**config.mk**
```make
export PLATFORM = asap7
export DESIGN_NAME = pci_mem_target
export DESIGN_NICKNAME = d
export VERILOG_FILES = /design/src/rtl/pci_mem_target.sv
export SDC_FILE = /design/constraint.sdc
export NUM_CORES = 1
export LEC_CHECK = 0
export BUFFER_PORTS_ARGS = -buffer_cell BUFx3_ASAP7_75t_R
export CAP_MARGIN = 40
export CORE_MARGIN = 2
export CORE_UTILIZATION = 45
export CORNER = TC
export CTS_BUF_LIST = BUFx16f_ASAP7_75t_R
export CTS_CLUSTER_SIZE = 20
export DETAILED_ROUTE_END_ITERATION = 16
export GPL_ROUTABILITY_DRIVEN = 0
export HOLD_SLACK_MARGIN = 3.0
export SYNTH_ARGS = -nofsm -noshare
export SYNTH_HDL_FRONTEND = slang
export SYNTH_SLANG_ARGS = --single-unit
export TNS_END_PERCENT = 50
```
**constraint.sdc**
```tcl
# times in ps, capacitances in fF
create_clock -name PCI_CLK -period 730 [get_ports PCI_CLK]
set_input_delay 73 -clock PCI_CLK [delete_from_list [all_inputs] [get_ports PCI_CLK]]
set_output_delay 73 -clock PCI_CLK [all_outputs]
set_load 2 [all_outputs]
```
**src/rtl/pci_mem_target.sv**
```systemverilog
// 32-bit PCI target: Type-0 config header plus one memory BAR over an NREGS x 32 register file.
// Optional PCI_PARITY_EN: read parity generation, write parity checking and PERR# reporting.
module pci_mem_target #(
  parameter int          NREGS     = 16,
  parameter logic [15:0] VENDOR_ID = 16'h1172,
  parameter logic [15:0] DEVICE_ID = 16'h0001,
  parameter logic [31:0] CLASS_REV = 32'hFF000000
) (
  input  logic        PCI_CLK,
  input  logic        RST,
  input  logic [31:0] AD_IN,
  input  logic [3:0]  CBE_IN,
  input  logic        FRAME_N_IN,
  input  logic        IRDY_N_IN,
  input  logic        IDSEL_IN,
  input  logic        PAR_IN,
  output logic [31:0] AD_OUT,
  output logic        AD_OE,
  output logic        TRDY_N_OUT,
  output logic        DEVSEL_N_OUT,
  output logic        STOP_N_OUT,
  output logic        TRGT_OE,
  output logic        PAR_OUT,
  output logic        PAR_OE,
  output logic        PERR_N_OUT,
  output logic        PERR_OE,
  output logic [31:0] USER_REG0,
  output logic [1:0]  STATE_DBG
);
  localparam int          IW       = $clog2(NREGS);
  localparam int          AW       = IW + 2;
  localparam logic [31:0] BAR_MASK = 32'hFFFF_FFFF << AW;

  typedef enum logic [1:0] {IDLE, S_DATA, TURN_AR, BUSY} state_t;
  state_t state, state_nx;

  logic [31:0]   regs [NREGS];
  logic [31:0]   bar0, cfg_rdata, rd_word;
  logic          cmd_mem_en, cmd_par_resp, perr_stat, perr_hit;
  logic          frame_n_q, is_read, is_cfg, misalign, rd_first, disc_wait;
  logic [IW-1:0] idx, idx_sel;
  logic [5:0]    cfg_dw;
  logic          addr_phase, cfg_hit, mem_rd, mem_wr, mem_hit, a_read, a_stop, done, sel_stop;

  // Handshake: a data phase completes on any edge where IRDY# and TRDY# are both low.
  always_comb begin
    addr_phase = (state == IDLE) && frame_n_q && !FRAME_N_IN;
    cfg_hit    = IDSEL_IN && (CBE_IN == 4'hA || CBE_IN == 4'hB) && (AD_IN[1:0] == 2'b00);
    mem_rd     = (CBE_IN == 4'h6) || (CBE_IN == 4'hC) || (CBE_IN == 4'hE);
    mem_wr     = (CBE_IN == 4'h7) || (CBE_IN == 4'hF);
    mem_hit    = cmd_mem_en && (mem_rd || mem_wr) && (AD_IN[31:AW] == bar0[31:AW]);
    a_read     = cfg_hit ? !CBE_IN[0] : mem_rd;
    a_stop     = cfg_hit || (AD_IN[1:0] != 2'b00) || (&AD_IN[AW-1:2]);
    done       = (state == S_DATA) && !IRDY_N_IN && !TRDY_N_OUT;
    idx_sel    = done ? idx + 1'b1 : idx;
    sel_stop   = is_cfg || misalign || (&idx_sel);
    cfg_rdata  = '0;
    case (cfg_dw)
      6'd0:    cfg_rdata = {DEVICE_ID, VENDOR_ID};
      6'd1:    cfg_rdata = {perr_stat, 15'd0, 9'd0, cmd_par_resp, 4'd0, cmd_mem_en, 1'b0};
      6'd2:    cfg_rdata = CLASS_REV;
      6'd4:    cfg_rdata = bar0;
      default: cfg_rdata = '0;
    endcase
    rd_word  = is_cfg ? cfg_rdata : regs[idx_sel];
    state_nx = state;
    case (state)
      IDLE:    if (addr_phase) state_nx = (cfg_hit || mem_hit) ? S_DATA : BUSY;
      S_DATA:  if ((done || disc_wait) && FRAME_N_IN) state_nx = TURN_AR;
      TURN_AR: state_nx = IDLE;
      BUSY:    if (FRAME_N_IN && IRDY_N_IN) state_nx = IDLE;
      default: state_nx = IDLE;
    endcase
  end

  always_ff @(posedge PCI_CLK) begin
    if (RST) begin
      state <= IDLE;  frame_n_q <= 1'b1;
      TRGT_OE <= 1'b0; AD_OE <= 1'b0; AD_OUT <= '0;
      TRDY_N_OUT <= 1'b1; DEVSEL_N_OUT <= 1'b1; STOP_N_OUT <= 1'b1;
      is_read <= 1'b0; is_cfg <= 1'b0; misalign <= 1'b0; rd_first <= 1'b0; disc_wait <= 1'b0;
      idx <= '0; cfg_dw <= '0;
    end else begin
      state     <= state_nx;
      frame_n_q <= FRAME_N_IN;
      case (state)
        IDLE: if (addr_phase && (cfg_hit || mem_hit)) begin
          TRGT_OE <= 1'b1; DEVSEL_N_OUT <= 1'b0;
          is_cfg <= cfg_hit; is_read <= a_read; misalign <= (AD_IN[1:0] != 2'b00);
          idx <= AD_IN[AW-1:2]; cfg_dw <= AD_IN[7:2];
          rd_first <= a_read; disc_wait <= 1'b0;
          if (a_read) AD_OE <= 1'b1;
          else begin
            TRDY_N_OUT <= 1'b0; STOP_N_OUT <= !a_stop;
          end
        end
        S_DATA: begin
          if (rd_first) begin
            // Turnaround cycle is over: present the first word.
            rd_first <= 1'b0; TRDY_N_OUT <= 1'b0; AD_OUT <= rd_word; STOP_N_OUT <= !sel_stop;
          end else if (done && FRAME_N_IN) begin
            TRDY_N_OUT <= 1'b1; DEVSEL_N_OUT <= 1'b1; STOP_N_OUT <= 1'b1; AD_OE <= 1'b0;
          end else if (done && !STOP_N_OUT) begin
            TRDY_N_OUT <= 1'b1; disc_wait <= 1'b1;
          end else if (done) begin
            idx <= idx_sel; STOP_N_OUT <= !sel_stop;
            if (is_read) AD_OUT <= rd_word;
          end else if (disc_wait && FRAME_N_IN) begin
            TRDY_N_OUT <= 1'b1; DEVSEL_N_OUT <= 1'b1; STOP_N_OUT <= 1'b1; AD_OE <= 1'b0;
          end
        end
        TURN_AR: TRGT_OE <= 1'b0;
        default: ;
      endcase
    end
  end

  always_ff @(posedge PCI_CLK) begin
    if (RST) begin
      for (int i = 0; i < NREGS; i++) regs[i] <= '0;
      bar0 <= '0; cmd_mem_en <= 1'b0; cmd_par_resp <= 1'b0; perr_stat <= 1'b0;
    end else begin
      if (done && !is_read && !is_cfg)
        for (int b = 0; b < 4; b++)
          if (!CBE_IN[b]) regs[idx][8*b +: 8] <= AD_IN[8*b +: 8];
      if (done && !is_read && is_cfg) begin
        case (cfg_dw)
          6'd1: begin
            if (!CBE_IN[0]) begin
              cmd_mem_en <= AD_IN[1]; cmd_par_resp <= AD_IN[6];
            end
            if (!CBE_IN[3] && AD_IN[31]) perr_stat <= 1'b0;
          end
          6'd4:
            for (int b = 0; b < 4; b++)
              if (!CBE_IN[b]) bar0[8*b +: 8] <= AD_IN[8*b +: 8] & BAR_MASK[8*b +: 8];
          default: ;
        endcase
      end
      if (perr_hit) perr_stat <= 1'b1;
    end
  end

`ifdef PCI_PARITY_EN
  logic        wr_chk;
  logic [31:0] ad_q;
  logic [3:0]  cbe_q;

  // PAR for a write phase arrives one cycle later, so the captured AD/CBE are checked on the next edge.
  assign perr_hit = wr_chk && (PAR_IN != ^{ad_q, cbe_q});

  always_ff @(posedge PCI_CLK) begin
    if (RST) begin
      PAR_OUT <= 1'b0; PAR_OE <= 1'b0; PERR_N_OUT <= 1'b1; PERR_OE <= 1'b0;
      wr_chk <= 1'b0; ad_q <= '0; cbe_q <= '0;
    end else begin
      if (AD_OE) PAR_OUT <= ^{AD_OUT, CBE_IN};
      PAR_OE     <= AD_OE;
      wr_chk     <= done && !is_read;
      ad_q       <= AD_IN;
      cbe_q      <= CBE_IN;
      PERR_N_OUT <= !(perr_hit && cmd_par_resp);
      PERR_OE    <= (perr_hit && cmd_par_resp) || !PERR_N_OUT;
    end
  end
`else
  logic unused_par;
  assign unused_par = PAR_IN;
  assign perr_hit   = 1'b0;
  assign PAR_OUT    = 1'b0;
  assign PAR_OE     = 1'b0;
  assign PERR_N_OUT = 1'b1;
  assign PERR_OE    = 1'b0;
`endif

  assign USER_REG0 = regs[0];
  assign STATE_DBG = state;
endmodule

```
# Word-level counts from Yosys, hierarchy flattened
# Memory sizes are Yosys's and may differ from the RTL's.
# Cells that the tools add are included.
totals:
  regBits: 83
  latchBits: 0
  mem_bits_rw: 512
  rom_bits: 0
  out_inout_bits: 75
  n_memories: 1
op_classes:
  n_addsub: 1
  mul: 0
  div: 0
  magnitude_cmp: 0
  eq_ne: 34
  n_shift: 0
  muxes: 77
  n_bitwise: 4
  reduce_logical: 64
mem_list:
  columns: ["memory", "depth", "width", "rd", "rd_clocked_by_memory_dff", "wr", "line_no", "text"]
  rows:
  - ["regs", 16, 32, 2, 0, 16, "37", "logic [31:0] regs [NREGS];"]
op_table:
  columns: ["operator", "n"]
  rows:
  - ["$mux 32", 7]
  - ["$pmux 32 s4", 1]
  - ["$mux 1", 48]
  - ["$mux 4", 8]
  - ["$reduce_or 32->1", 1]
  - ["$eq 26x26->1", 1]
  - ["$eq 4x4->1 const B", 5]
  - ["$ne 2x2->1 const B", 10]
  - ["$reduce_and 5->1", 4]
  - ["$reduce_and 3->1", 6]
  - ["$logic_and 1x1->1", 17]
  - ["$pmux 1 s2", 7]
  - ["$reduce_and 6->1", 2]
  - ["$logic_or 1x1->1", 11]
  - ["$ne 5x3->1 const B", 2]
  - ["$reduce_bool 2->1", 5]
  - ["$logic_not 1->1", 9]
  - ["$eq 4x3->1 const B", 2]
  - ["$mux 2", 4]
  - ["$pmux 2 s4", 1]
  - ["$pmux 4 s2", 1]
  - ["$reduce_and 4->1", 2]
  - ["$reduce_and 7->1", 1]
  - ["$eq 6x1->1 const B", 1]
  - ["15 further kinds", 24]

# Longest topological paths before layout
# Gate-level depths: netlist of run 1.
depth:
  ltp_word: 12
  mapped_depth: 12
  depth_no_buf: 7

# Least setup slack after synthesis of run 1
# No wires, ideal clock.
synth_timing:
  path_kind: "input to register"
  start: "in AD_IN[21]"
  end: "reg cfg_dw[2]"
  arrival_time_ps: 363.0
  required_ps: 709.9
  path_slack_ps: 346.8
  stages: 9
  cell_sequence: "BUFx2 -> XNOR2x2 -> OR4x1 -> OR5x1 -> OR4x1 -> AO21x2 -> BUFx2 -> NAND2x1 -> OA211x2"
synth_via:
  elab_chain_cells: 5
synth_lines:
  columns: ["item", "line_no", "text"]
  rows:
  - ["from (decl)", "11", "input logic [31:0] AD_IN,"]
  - ["$eq 26x26->1", "51", "mem_hit = cmd_mem_en && (mem_rd || mem_wr) && (AD_IN[31:AW] == bar0[31:AW]);"]
  - ["$logic_and 1x1->1", "51", null]
  - ["$logic_or 1x1->1", "87", "IDLE: if (addr_phase && (cfg_hit || mem_hit)) begin"]
  - ["$logic_and 1x1->1", "87", null]
  - ["$reduce_and 2->1 (no line)", null, null]
  - ["to (signal assigned)", "90", "idx <= AD_IN[AW-1:2]; cfg_dw <= AD_IN[7:2];"]
  - ["to (decl)", "42", "logic [5:0] cfg_dw;"]
# Every way passes these cells.
# A chain may end at the register's enable or synchronous reset.

# Worst setup path in the final report of run 1
layout_timing:
  start: "reg idx[1]"
  end: "reg AD_OUT[7]"
layout_via:
  elab_chain_cells: 9
layout_lines:
  columns: ["item", "line_no", "text"]
  rows:
  - ["from (decl)", "41", "logic [IW-1:0] idx, idx_sel;"]
  - ["from (signal assigned)", "90", null]
  - ["from (signal assigned)", "106", "idx <= idx_sel; STOP_N_OUT <= !sel_stop;"]
  - ["$add 4x1->4", "55", "idx_sel = done ? idx + 1'b1 : idx;"]
  - ["$mux 4 *", "55", null]
  - ["$mem_v2 16x32 *", null, null]
  - ["$mux 32 *", "65", "rd_word = is_cfg ? cfg_rdata : regs[idx_sel];"]
  - ["$mux 32", "107", "if (is_read) AD_OUT <= rd_word;"]
  - ["$mux 32", "105", "end else if (done) begin"]
  - ["$mux 32", "103", "end else if (done && !STOP_N_OUT) begin"]
  - ["$mux 32", "101", "end else if (done && FRAME_N_IN) begin"]
  - ["$mux 32 *", "98", "if (rd_first) begin"]
  - ["to (signal assigned)", "107", null]
  - ["to (decl)", "17", "output logic [31:0] AD_OUT,"]
# Mark *: on every way between the ends. The rest lies on a longest branch, timed or not. The select of a mux whose other input is x is not followed.

==> results of run 1 <==
-- final cells by class --
class | instances | area [um2] | area share [%]
inverters | 100 | 4.58 | 0.979
tie cells | 4 | 0.175 | 0.0374
clock inverters | 15 | 1.06 | 0.228
well taps | 298 | 8.69 | 1.86
flip-flops and latches | 595 | 174 | 37.1
repair buffers | 153 | 17.2 | 3.68
multi-input cells | 2382 | 251 | 53.6
clock buffers | 37 | 11.9 | 2.54
-- flip-flops by register name, summed over array words and instances, names as in the netlist, 2 cells and up --
register,cells
regs,512
AD_OUT,32
bar0,26
cfg_dw,6
idx,4
STATE_DBG,2
-- metal layers --
layer  track usage, %  up-vias  part of all wire, %
M4               2.28      220                  9.3
M1                  -    12100                    -
M3               22.4     2097                   50
M5               1.57        2                  2.1
M7                  0        -                    0
M2               24.8    19200                   38
M6                  0        0                    0
-- synthesized netlist by cell type, drive strengths merged (11+ instances only) --
cell,number,area (um2)
AOI211,11,1.92
OR2,55,5.16
AND5,14,1.63
OR3,344,30.1
BUF,450,46.4
DFFHQN,595,174
AO221,18,2.62
OA222,33,5.77
OA21,567,57.9
OA211,78,9.10
INV,100,4.52
AOI21,12,1.40
AO21,218,19.1
AND3,26,2.27
NAND2,63,5.51
NOR2,16,1.40
OAI21,517,60.3
OA22,26,3.79
AND2,137,12.0
XNOR2,33,5.29
OR4,72,7.36
AND4,69,7.04
OAI22,31,4.52
-- worst paths after layout --
path	to	slack [ps]	start
hold / removal	frame_n_q	26	FRAME_N_IN
setup reg to reg	AD_OUT[7]	194	idx[1]
hold reg to reg	AD_OUT[0]	53	AD_OUT[0]
setup / recovery	AD_OUT[7]	194	idx[1]
-- report_power, final --
group	total, mW	switching, mW	leakage, nW	internal [mW]
combinational	0.0801	0.0587	372	0.0210
sequential	0.973	0.00269	130	0.970
clock	0.701	0.346	19.6	0.355
-- logic make-up (layout without fill, tap and decap cells) --
group,Yosys count,in the layout,synth area share (%)
and+or+nand+nor,812,812,15.7
AOI/OAI and AO/OA,1537,1537,35.9
xor gates and xnor gates,33,33,1.11
buffers and inverters,550,305,10.7
other,2,4,0.0184
DFF,595,595,36.5
==> summary.txt, run 1 <==
Synth
  – Synth Flop Type: DFFHQNx1
  – #FFs+latches synth: 595
  – Synthesized cell area: 475 um2
  – Synth Warn #: 1
  – Async set-reset flop share out of synthesis: 0%
  – Mapped Cells: 3,529
  – Syn_area_per_cell: 0.135 um2
  – Seq/Total Area, Yosys: 36.5%
  – Netlist cell types: 46

Pwr
  – Power, Total: 1.75 mW
  – Pwr/cell area: 3750 nW/um2
  – Peak supply drop: 3.17 mV
  – Static Leak: 521 nW

Placement
  – Post-DP HPWL: 7.67 mm
  – Port bufs: 111
  – Worst slack at placement: 213 ps
  – Placed Cells incl. Taps: 3,527
  – Placed cell areas: 453 um2

Clock network
  – # resized after CTS: 0
  – Clock sink count: 595
  – Worst-path clk slew: 17 ps
  – CTS tree: built
  – TritonCTS buffer count: 36
  – Clock buffer depth: 3
  – Clk Latency, worst-skew pair: 81 ps
  – Cts hold-fix bufs: 0
  – CTS root buf: BUFx16f
  – H-tree Lvls: 2
  – Postcts setup bufs: 0

Drt
  – WL M4: 1.15 mm
  – Final wirelength: 12.3 mm
  – M3 WL: 6.17 mm
  – WL/cell: 3.43 um
  – Antenna-violating nets left: 0
  – Via count: 33,700
  – Via-per-instance ratio: 9.39
  – DR iter-0 viols: 856
  – DRT M2 WL: 4.74 mm
  – DR DRC count: 0
  – DRT Pass-1 Iters: 4

Outcome
  – Status: complete, but fails checks
  – Failing checks: slew limit

Final layout
  – Area delta synth->final: -1.55%
  – Fin cells: 3,584
  – Fin area: 468 um2
  – ANT cells: 0
  – Filler cell count: 4,883
  – Final Util: 44.9%
  – Commonest cells after routing, fill and taps aside: DFFHQNx1, OA21x2, OAI21x1
  – Layout Nets: 3,314
  – Share of cells above drive strength 1: 34.9%
  – Commonest non-fill, non-tap cell in the layout: DFFHQNx1

STA
  – Min Clock Period, post-route: 536 ps
  – Max Freq: 1870 MHz
  – Setup_tns: 0 ps
  – RSZ-0062 raised after global routing: false
  – Period utilization: 73.4%
  – Endpoints failing setup: 0
  – Slew HR: -2.01%
  – Worst hold margin: 25.6 ps
  – Setup ws final: 194 ps
  – Max-slew violations: 36
  – Final Skew: 8.53 ps
  – Fin. Hold Viols: 0
  – Worst slew pin tran: 326 ps

Setup path
  – Top delay family on crit path: simple AND/OR/NAND/NOR gates
  – Worst setup EP type: flip-flop
  – Worst setup SP type: flip-flop
  – Crit-path max cell delay: 108 ps
  – Critical path data required time: 800 ps
  – Crit-path max FO: 62
  – Worst EP arrival: 605 ps
  – WS Path Type: flip-flop to flip-flop
  – R2r worst-path depth: 8
  – Slowest cell on crit path: AND2x2
  – Worst path bufs/invs: 2
  – Stages on the worst setup path: 8
  – CP Cell Sequence: BUFx6f -> BUFx24 -> NAND2x1 -> OR2x2 -> AND2x2 -> OA222x2 -> AOI22x1 -> AO32x1

GRT
  – First-pass GRT wire length: 18.0 mm
  – Vias in the first global route: 29,400
  – Tot GR Track Use: 10.6%
  – Remaining Overflow, GRT: 0
  – Largest net degree at the start of global routing: 176

Die
  – Number of top-level pins: 117
  – Site Rows: 119
  – Starting Density: 45.6%
  – Die area: 1330 um2
  – Core area: 1040 um2
  – Die Wd: 36.5 um
  – Die H: 36.5 um

Job
  – Max_cap viols: 0

Min path
  – Worst Hold Class: input port to flip-flop
  – WHS Path Cells: 2
No activity file was read; power rests on OpenSTA's default activity.
==> run 2: changes to the inputs <==
--- a/config.mk
+++ b/config.mk
@@ -5,6 +5,7 @@
 export SDC_FILE = /design/constraint.sdc
 export NUM_CORES = 1
 export LEC_CHECK = 0
+export ABC_AREA = 1
 export BUFFER_PORTS_ARGS = -buffer_cell BUFx3_ASAP7_75t_R
 export CAP_MARGIN = 40
 export CORE_MARGIN = 2
@@ -15,6 +16,7 @@
 export DETAILED_ROUTE_END_ITERATION = 16
 export GPL_ROUTABILITY_DRIVEN = 0
 export HOLD_SLACK_MARGIN = 3.0
+export PLACE_DENSITY = 0.66
 export SYNTH_ARGS = -nofsm -noshare
 export SYNTH_HDL_FRONTEND = slang
 export SYNTH_SLANG_ARGS = --single-unit
==> constraint.sdc (replaced) <==
# times in ps, capacitances in fF
create_clock -name PCI_CLK -period 470 [get_ports PCI_CLK]
set_input_delay 47 -clock PCI_CLK [delete_from_list [all_inputs] [get_ports PCI_CLK]]
set_output_delay 47 -clock PCI_CLK [all_outputs]
set_load 2 [all_outputs]
==> run 2 against run 1 <==
The flow now finishes without violations. Sequential power increased by 56%. Clock power rose by 54%. Die area down 5.9%. First-iteration DRC count fell by 3.3%. Non-clock buffer count is 57 higher. Design area shrank 1.8%. Critical path type unchanged. Critical endpoint is now AD_OUT[10].
==> summary.txt, run 2 <==
Outcome
  – Status: complete, no violations

Drt
  – DRT M2 WL: 4.20 mm
  – DR DRC count: 0
  – WL M4: 1.28 mm
  – Final wirelength: 11.5 mm
  – M3 WL: 5.73 mm
  – Via-per-instance ratio: 8.75
  – WL/cell: 3.08 um
  – DRT Pass-1 Iters: 4
  – Antenna-violating nets left: 0
  – DR iter-0 viols: 828
  – Via count: 32,700

Final layout
  – Top reg by flops: regs
  – Max reg flops: 512
  – Commonest cells after routing, fill and taps aside: DFFHQNx1, INVx1, AO32x1
  – Layout Nets: 3,483
  – Biggest regs: regs: 512 flops, AD_OUT: 32 flops, bar0: 26 flops
  – Commonest non-fill, non-tap cell in the layout: DFFHQNx1
  – Area of the multi-input gates: 217 um2
  – Area delta synth->final: 3.52%
  – ANT cells: 0
  – Filler cell count: 4,994
  – Sequential Area: 174 um2
  – Share of cells above drive strength 1: 11.8%
  – Fin cells: 3,740
  – Fin area: 459 um2

Synth
  – Mapped Cells: 3,544
  – Netlist cell types: 39
  – Synth area leader: DFFHQNx1
  – Synth top area cells: DFFHQNx1, AO32x1, AOI21x1, OAI21x1, INVx1
  – #FFs+latches synth: 595
  – Seq/Total Area, Yosys: 39.1%
  – Synthesized cell area: 444 um2
  – Yosys top cell area share: 39.1%
  – Syn_area_per_cell: 0.125 um2
  – Most common library cells after synthesis: DFFHQNx1, INVx1, AO32x1, AOI21x1, NAND2x1
  – Most numerous cell in the Yosys netlist: DFFHQNx1
  – Synth Warn #: 1
  – Synth Flop Type: DFFHQNx1
  – Async set-reset flop share out of synthesis: 0%

Die
  – Site Rows: 115
  – Die area: 1250 um2
  – Starting Density: 45.6%
  – Core area: 972 um2
  – Die Wd: 35.4 um
  – Number of top-level pins: 117
  – Die H: 35.4 um

Placement
  – Placed cell areas: 446 um2
  – Port bufs: 111
  – Worst slack at placement: 67.7 ps
  – Placed Cells incl. Taps: 3,688
  – Post-DP HPWL: 7.43 mm

Job
  – Max_cap viols: 0

Setup path
  – Critical path data required time: 530 ps
  – Worst setup EP type: flip-flop
  – Worst EP arrival: 518 ps
  – Worst setup SP type: flip-flop
  – Crit-path max FO: 51
  – WS Path Type: flip-flop to flip-flop

STA
  – RSZ-0062 raised after global routing: false
  – Period utilization: 97.5%
  – Min Clock Period, post-route: 458 ps
  – Max-slew violations: 0
  – Setup ws final: 11.8 ps
  – Setup_tns: 0 ps
  – Final Skew: 10.0 ps
  – Endpoints failing setup: 0
  – Slew HR: 38.1%
  – Worst slew pin tran: 198 ps
  – Fin. Hold Viols: 0
  – Max Freq: 2180 MHz

GRT
  – Vias in the first global route: 27,800
  – Largest net degree at the start of global routing: 99
  – Remaining Overflow, GRT: 0
  – Tot GR Track Use: 10.5%
  – First-pass GRT wire length: 16.8 mm

Clock network
  – CTS tree: built
  – TritonCTS buffer count: 36
  – Clock buffer depth: 3
  – Cts hold-fix bufs: 2
  – CTS root buf: BUFx16f
  – Worst-path clk slew: 15 ps
  – Clk Latency, worst-skew pair: 80 ps
  – # resized after CTS: 0
  – H-tree Lvls: 2
  – Clock sink count: 595
  – Postcts setup bufs: 0

Pwr
  – Clock share of power: 36.7%
  – Pwr/cell area: 6400 nW/um2
  – Switching share of power: 27.0%
  – Peak supply drop: 2.93 mV
  – Sequential Power Share: 51.5%
  – Cell internal pwr: 2.15 mW
  – Sw Pwr: 0.794 mW
  – Combinational share of power: 11.8%
  – Static Leak: 429 nW

Min path
  – Worst Hold Class: input port to flip-flop
==> run 2: per-layer routing <==
metal / part of all wire, % / track usage (%) / vias up
M1: - / - / 12100
M2: 36 / 25.0 / 18400
M3: 50 / 21.8 / 2059
M4: 11 / 2.41 / 194
M5: 2.6 / 1.89 / 0
M6: 0 / 0 / 0
M7: 0 / 0 / -
==> run 2: metrics by stage <==
| stage | hold WS (ps) | utilization [%] | power (mW) |
|---|---|---|---|
| after floorplan | 50.2 | - | 1.85 |
| after global placement | 52.7 | 45.9 | 1.91 |
| after detailed placement | 53.1 | 45.9 | 1.91 |
| after CTS | 4.28 | 47.2 | 2.94 |
| after global routing | 7.46 | 47.2 | 2.99 |
| final | 12.4 | 47.2 | 2.94 |
==> run 2: power groups by stage <==
| stage | registers (mW) | clock network (mW) | logic, mW |
|---|---|---|---|
| global route | 1.51 | 1.12 | 0.359 |
| finish | 1.52 | 1.08 | 0.346 |
| CTS | 1.52 | 1.08 | 0.344 |
| floorplan | 1.56 | 0 | 0.286 |
| global placement | 1.56 | 0 | 0.342 |
| detailed placement | 1.56 | 0 | 0.343 |
==> run 2: worst paths after layout <==
kind / to / startpoint / slack [ps] / cells after the start
worst min register to register: DEVSEL_N_OUT / DEVSEL_N_OUT / 52 / 1
worst max register to register: AD_OUT[10] / STATE_DBG[1] / 12 / 12
worst max-delay path: AD_OUT[10] / STATE_DBG[1] / 12 / 12
worst min-delay path: regs[0][11] / AD_IN[11] / 12 / 2
==> run 2: cells by family (layout without fill, tap and decap cells) <==
group                  count (synthesis)  count (layout)  share of synthesized area [%]
AND/OR/NAND/NOR                      592             592                           12.6
buffers and inverters                935             841                           11.9
XOR/XNOR                              25              25                          0.903
flip-flops                           595             595                           39.1
AO/OA/AOI/OAI                       1395            1395                           35.5
other                                  2               4                         0.0197
==> run 2: worst max-delay path, cell delays in order (launching register included) <==
cell and delay, ps:
DFFHQNx1 77, INVx3 19, NOR2x2 24, NAND3x2 20, BUFx10 31, BUFx24 57, AOI21x1 34, OAI21x1 14
NAND2x1 19, OAI21x1 12, OAI21x1 21, OAI21x1 16, AOI21x1 13
==> run 2: area by class of cell <==
type	instances	share of cell area (%)
flip-flops and latches	595	37.8
multi-input cells	2012	47.3
tie cells	4	0.0381
well taps	288	1.83
clock buffers	37	2.58
repair buffers	210	4.76
clock inverters	12	0.149
inverters	582	5.58
==> run 3: changes to the inputs <==
--- a/config.mk
+++ b/config.mk
@@ -5,7 +5,6 @@
 export SDC_FILE = /design/constraint.sdc
 export NUM_CORES = 1
 export LEC_CHECK = 0
-export ABC_AREA = 1
 export BUFFER_PORTS_ARGS = -buffer_cell BUFx3_ASAP7_75t_R
 export CAP_MARGIN = 40
 export CORE_MARGIN = 2
@@ -16,7 +15,7 @@
 export DETAILED_ROUTE_END_ITERATION = 16
 export GPL_ROUTABILITY_DRIVEN = 0
 export HOLD_SLACK_MARGIN = 3.0
-export PLACE_DENSITY = 0.66
+export PLACE_DENSITY = 0.65
 export SYNTH_ARGS = -nofsm -noshare
 export SYNTH_HDL_FRONTEND = slang
 export SYNTH_SLANG_ARGS = --single-unit
==> run 3 against run 2 <==
Largest cell class unchanged. Register-to-register slack better by 13 ps. Sequential share of layout area fell by 1.3 points. The run now ends with slew limit unresolved. Setup slack better by 13 ps. Largest power group unchanged. Highest routed layer is now M6. Sequential cell count is the same. Design area rose by 3.6%. Non-clock buffer count grew 56. Utilization down 1.5 points. Critical path depth shrank 4.
==> summary.txt, run 3 (synthesis results as in run 1) <==
Outcome
  – Status: complete, but fails checks
  – Failing checks: slew limit

Final layout
  – Commonest non-fill, non-tap cell in the layout: DFFHQNx1
  – Layout Nets: 3,426
  – Fin area: 476 um2
  – Commonest cells after routing, fill and taps aside: DFFHQNx1, OA21x2, OAI21x1
  – Area delta synth->final: 0.187%
  – Area of the multi-input gates: 251 um2
  – Fin cells: 3,692
  – Sequential Area: 174 um2
  – Filler cell count: 5,175
  – Top reg by flops: regs
  – Share of cells above drive strength 1: 37.0%
  – Biggest regs: regs: 512 flops, AD_OUT: 32 flops, bar0: 26 flops
  – Final Util: 45.7%
  – ANT cells: 0
  – Max reg flops: 512

Setup path
  – CP Cell Sequence: BUFx3 -> OR4x1 -> BUFx6f -> OR3x1 -> OA211x2 -> OA22x2 -> OA222x2 -> AOI211x1
  – Crit-path max cell delay: 60 ps
  – Top delay family on crit path: compound AO/OA/AOI/OAI gates
  – Worst EP arrival: 500 ps
  – Flop2flop setup slack: 25 ps
  – WS Path Type: flip-flop to flip-flop
  – Crit-path max FO: 106
  – Worst setup EP type: flip-flop
  – Worst setup SP type: flip-flop
  – Critical path data required time: 525 ps
  – Worst path bufs/invs: 2
  – Worst setup path startpoint: STATE_DBG[0]
  – R2R Path Start: STATE_DBG[0]
  – Slowest cell on crit path: DFFHQNx1

Clock network
  – TritonCTS buffer count: 35
  – Clock sink count: 595
  – Worst-path clk slew: 16 ps
  – # resized after CTS: 0
  – Postcts setup bufs: 0
  – H-tree Lvls: 2
  – Cts hold-fix bufs: 4
  – CTS root buf: BUFx16f
  – Clock buffer depth: 3
  – Clk Latency, worst-skew pair: 81 ps
  – CTS tree: built

Placement
  – Placed Cells incl. Taps: 3,640
  – Port bufs: 111
  – Placed cell areas: 463 um2
  – Post-DP HPWL: 7.70 mm
  – Worst slack at placement: 57.4 ps

Pwr
  – Pwr/cell area: 5690 nW/um2
  – Static Leak: 540 nW
  – Power, Total: 2.71 mW
  – Peak supply drop: 4.73 mV

STA
  – Min Clock Period, post-route: 445 ps
  – Endpoints failing setup: 0
  – Period utilization: 94.7%
  – Worst slew pin tran: 508 ps
  – Setup ws final: 25.1 ps
  – Fin. Hold Viols: 0
  – Setup_tns: 0 ps
  – Final Skew: 9.02 ps
  – Slew HR: -58.7%
  – Max-slew violations: 94
  – Worst hold margin: 15.0 ps
  – Max Freq: 2250 MHz
  – RSZ-0062 raised after global routing: false

Drt
  – Via-per-instance ratio: 9.07
  – M3 WL: 5.85 mm
  – DR iter-0 viols: 710
  – Final wirelength: 11.9 mm
  – WL/cell: 3.21 um
  – Via count: 33,500
  – DRT M2 WL: 4.57 mm
  – DR DRC count: 0
  – DRT Pass-1 Iters: 4
  – Uppermost layer routed: M6
  – Antenna-violating nets left: 0
  – WL M4: 1.24 mm

Min path
  – Worst Hold Class: input port to flip-flop
  – Hold path startpoint: AD_IN[22]

Die
  – Starting Density: 45.6%
  – Die Wd: 36.5 um
  – Site Rows: 119
  – Core area: 1040 um2
  – Number of top-level pins: 117
  – Die H: 36.5 um
  – Die area: 1330 um2

GRT
  – First-pass GRT wire length: 17.3 mm
  – Tot GR Track Use: 10.2%
  – Vias in the first global route: 28,100
  – Largest net degree at the start of global routing: 116
  – Remaining Overflow, GRT: 0

Job
  – Max_cap viols: 0
run 3: changes by cell type in the layout (fill, tap and decap cells not counted), sizes merged, moves of 56 or more:
cell and delta:
INV -484, AOI21 -385, OA21 +522, OR4 +68
AND2 +110, AO32 -506, NOR2 -156, OAI21 +281
OR3 +311, AND4 +66, BUF +56, NAND2 -226
run 3: worst paths after layout:
check / end / cells past startpoint
worst min register to register: AD_OUT[3] / 1
worst max register to register: AD_OUT[30] / 8
worst min-delay path: regs[1][22] / 2
worst max-delay path: AD_OUT[30] / 8
run 3: layout make-up:
cell class / count / area share (%)
clock buffers: 37 / 2.49
well taps: 298 / 1.83
inverters: 100 / 0.965
repair buffers: 266 / 5.47
multi-input cells: 2382 / 52.7
flip-flops and latches: 595 / 36.5
clock inverters: 10 / 0.0949
tie cells: 4 / 0.0368
run 3: metal layers:
metal | up-vias | GRT usage [%]
M1 | 12300 | -
M2 | 19000 | 24.8
M3 | 1992 | 20.9
M4 | 175 | 2.23
M5 | 6 | 1.31
M6 | 0 | 0
M7 | - | 0
run 3: where the power goes:
| part | switching, mW | leakage (nW) | internal (mW) |
|---|---|---|---|
| Combinational | 0.0951 | 390 | 0.0353 |
| Clock | 0.524 | 19.2 | 0.546 |
| Sequential | 0.00254 | 130 | 1.51 |
| Total | 0.621 | 540 | 2.09 |
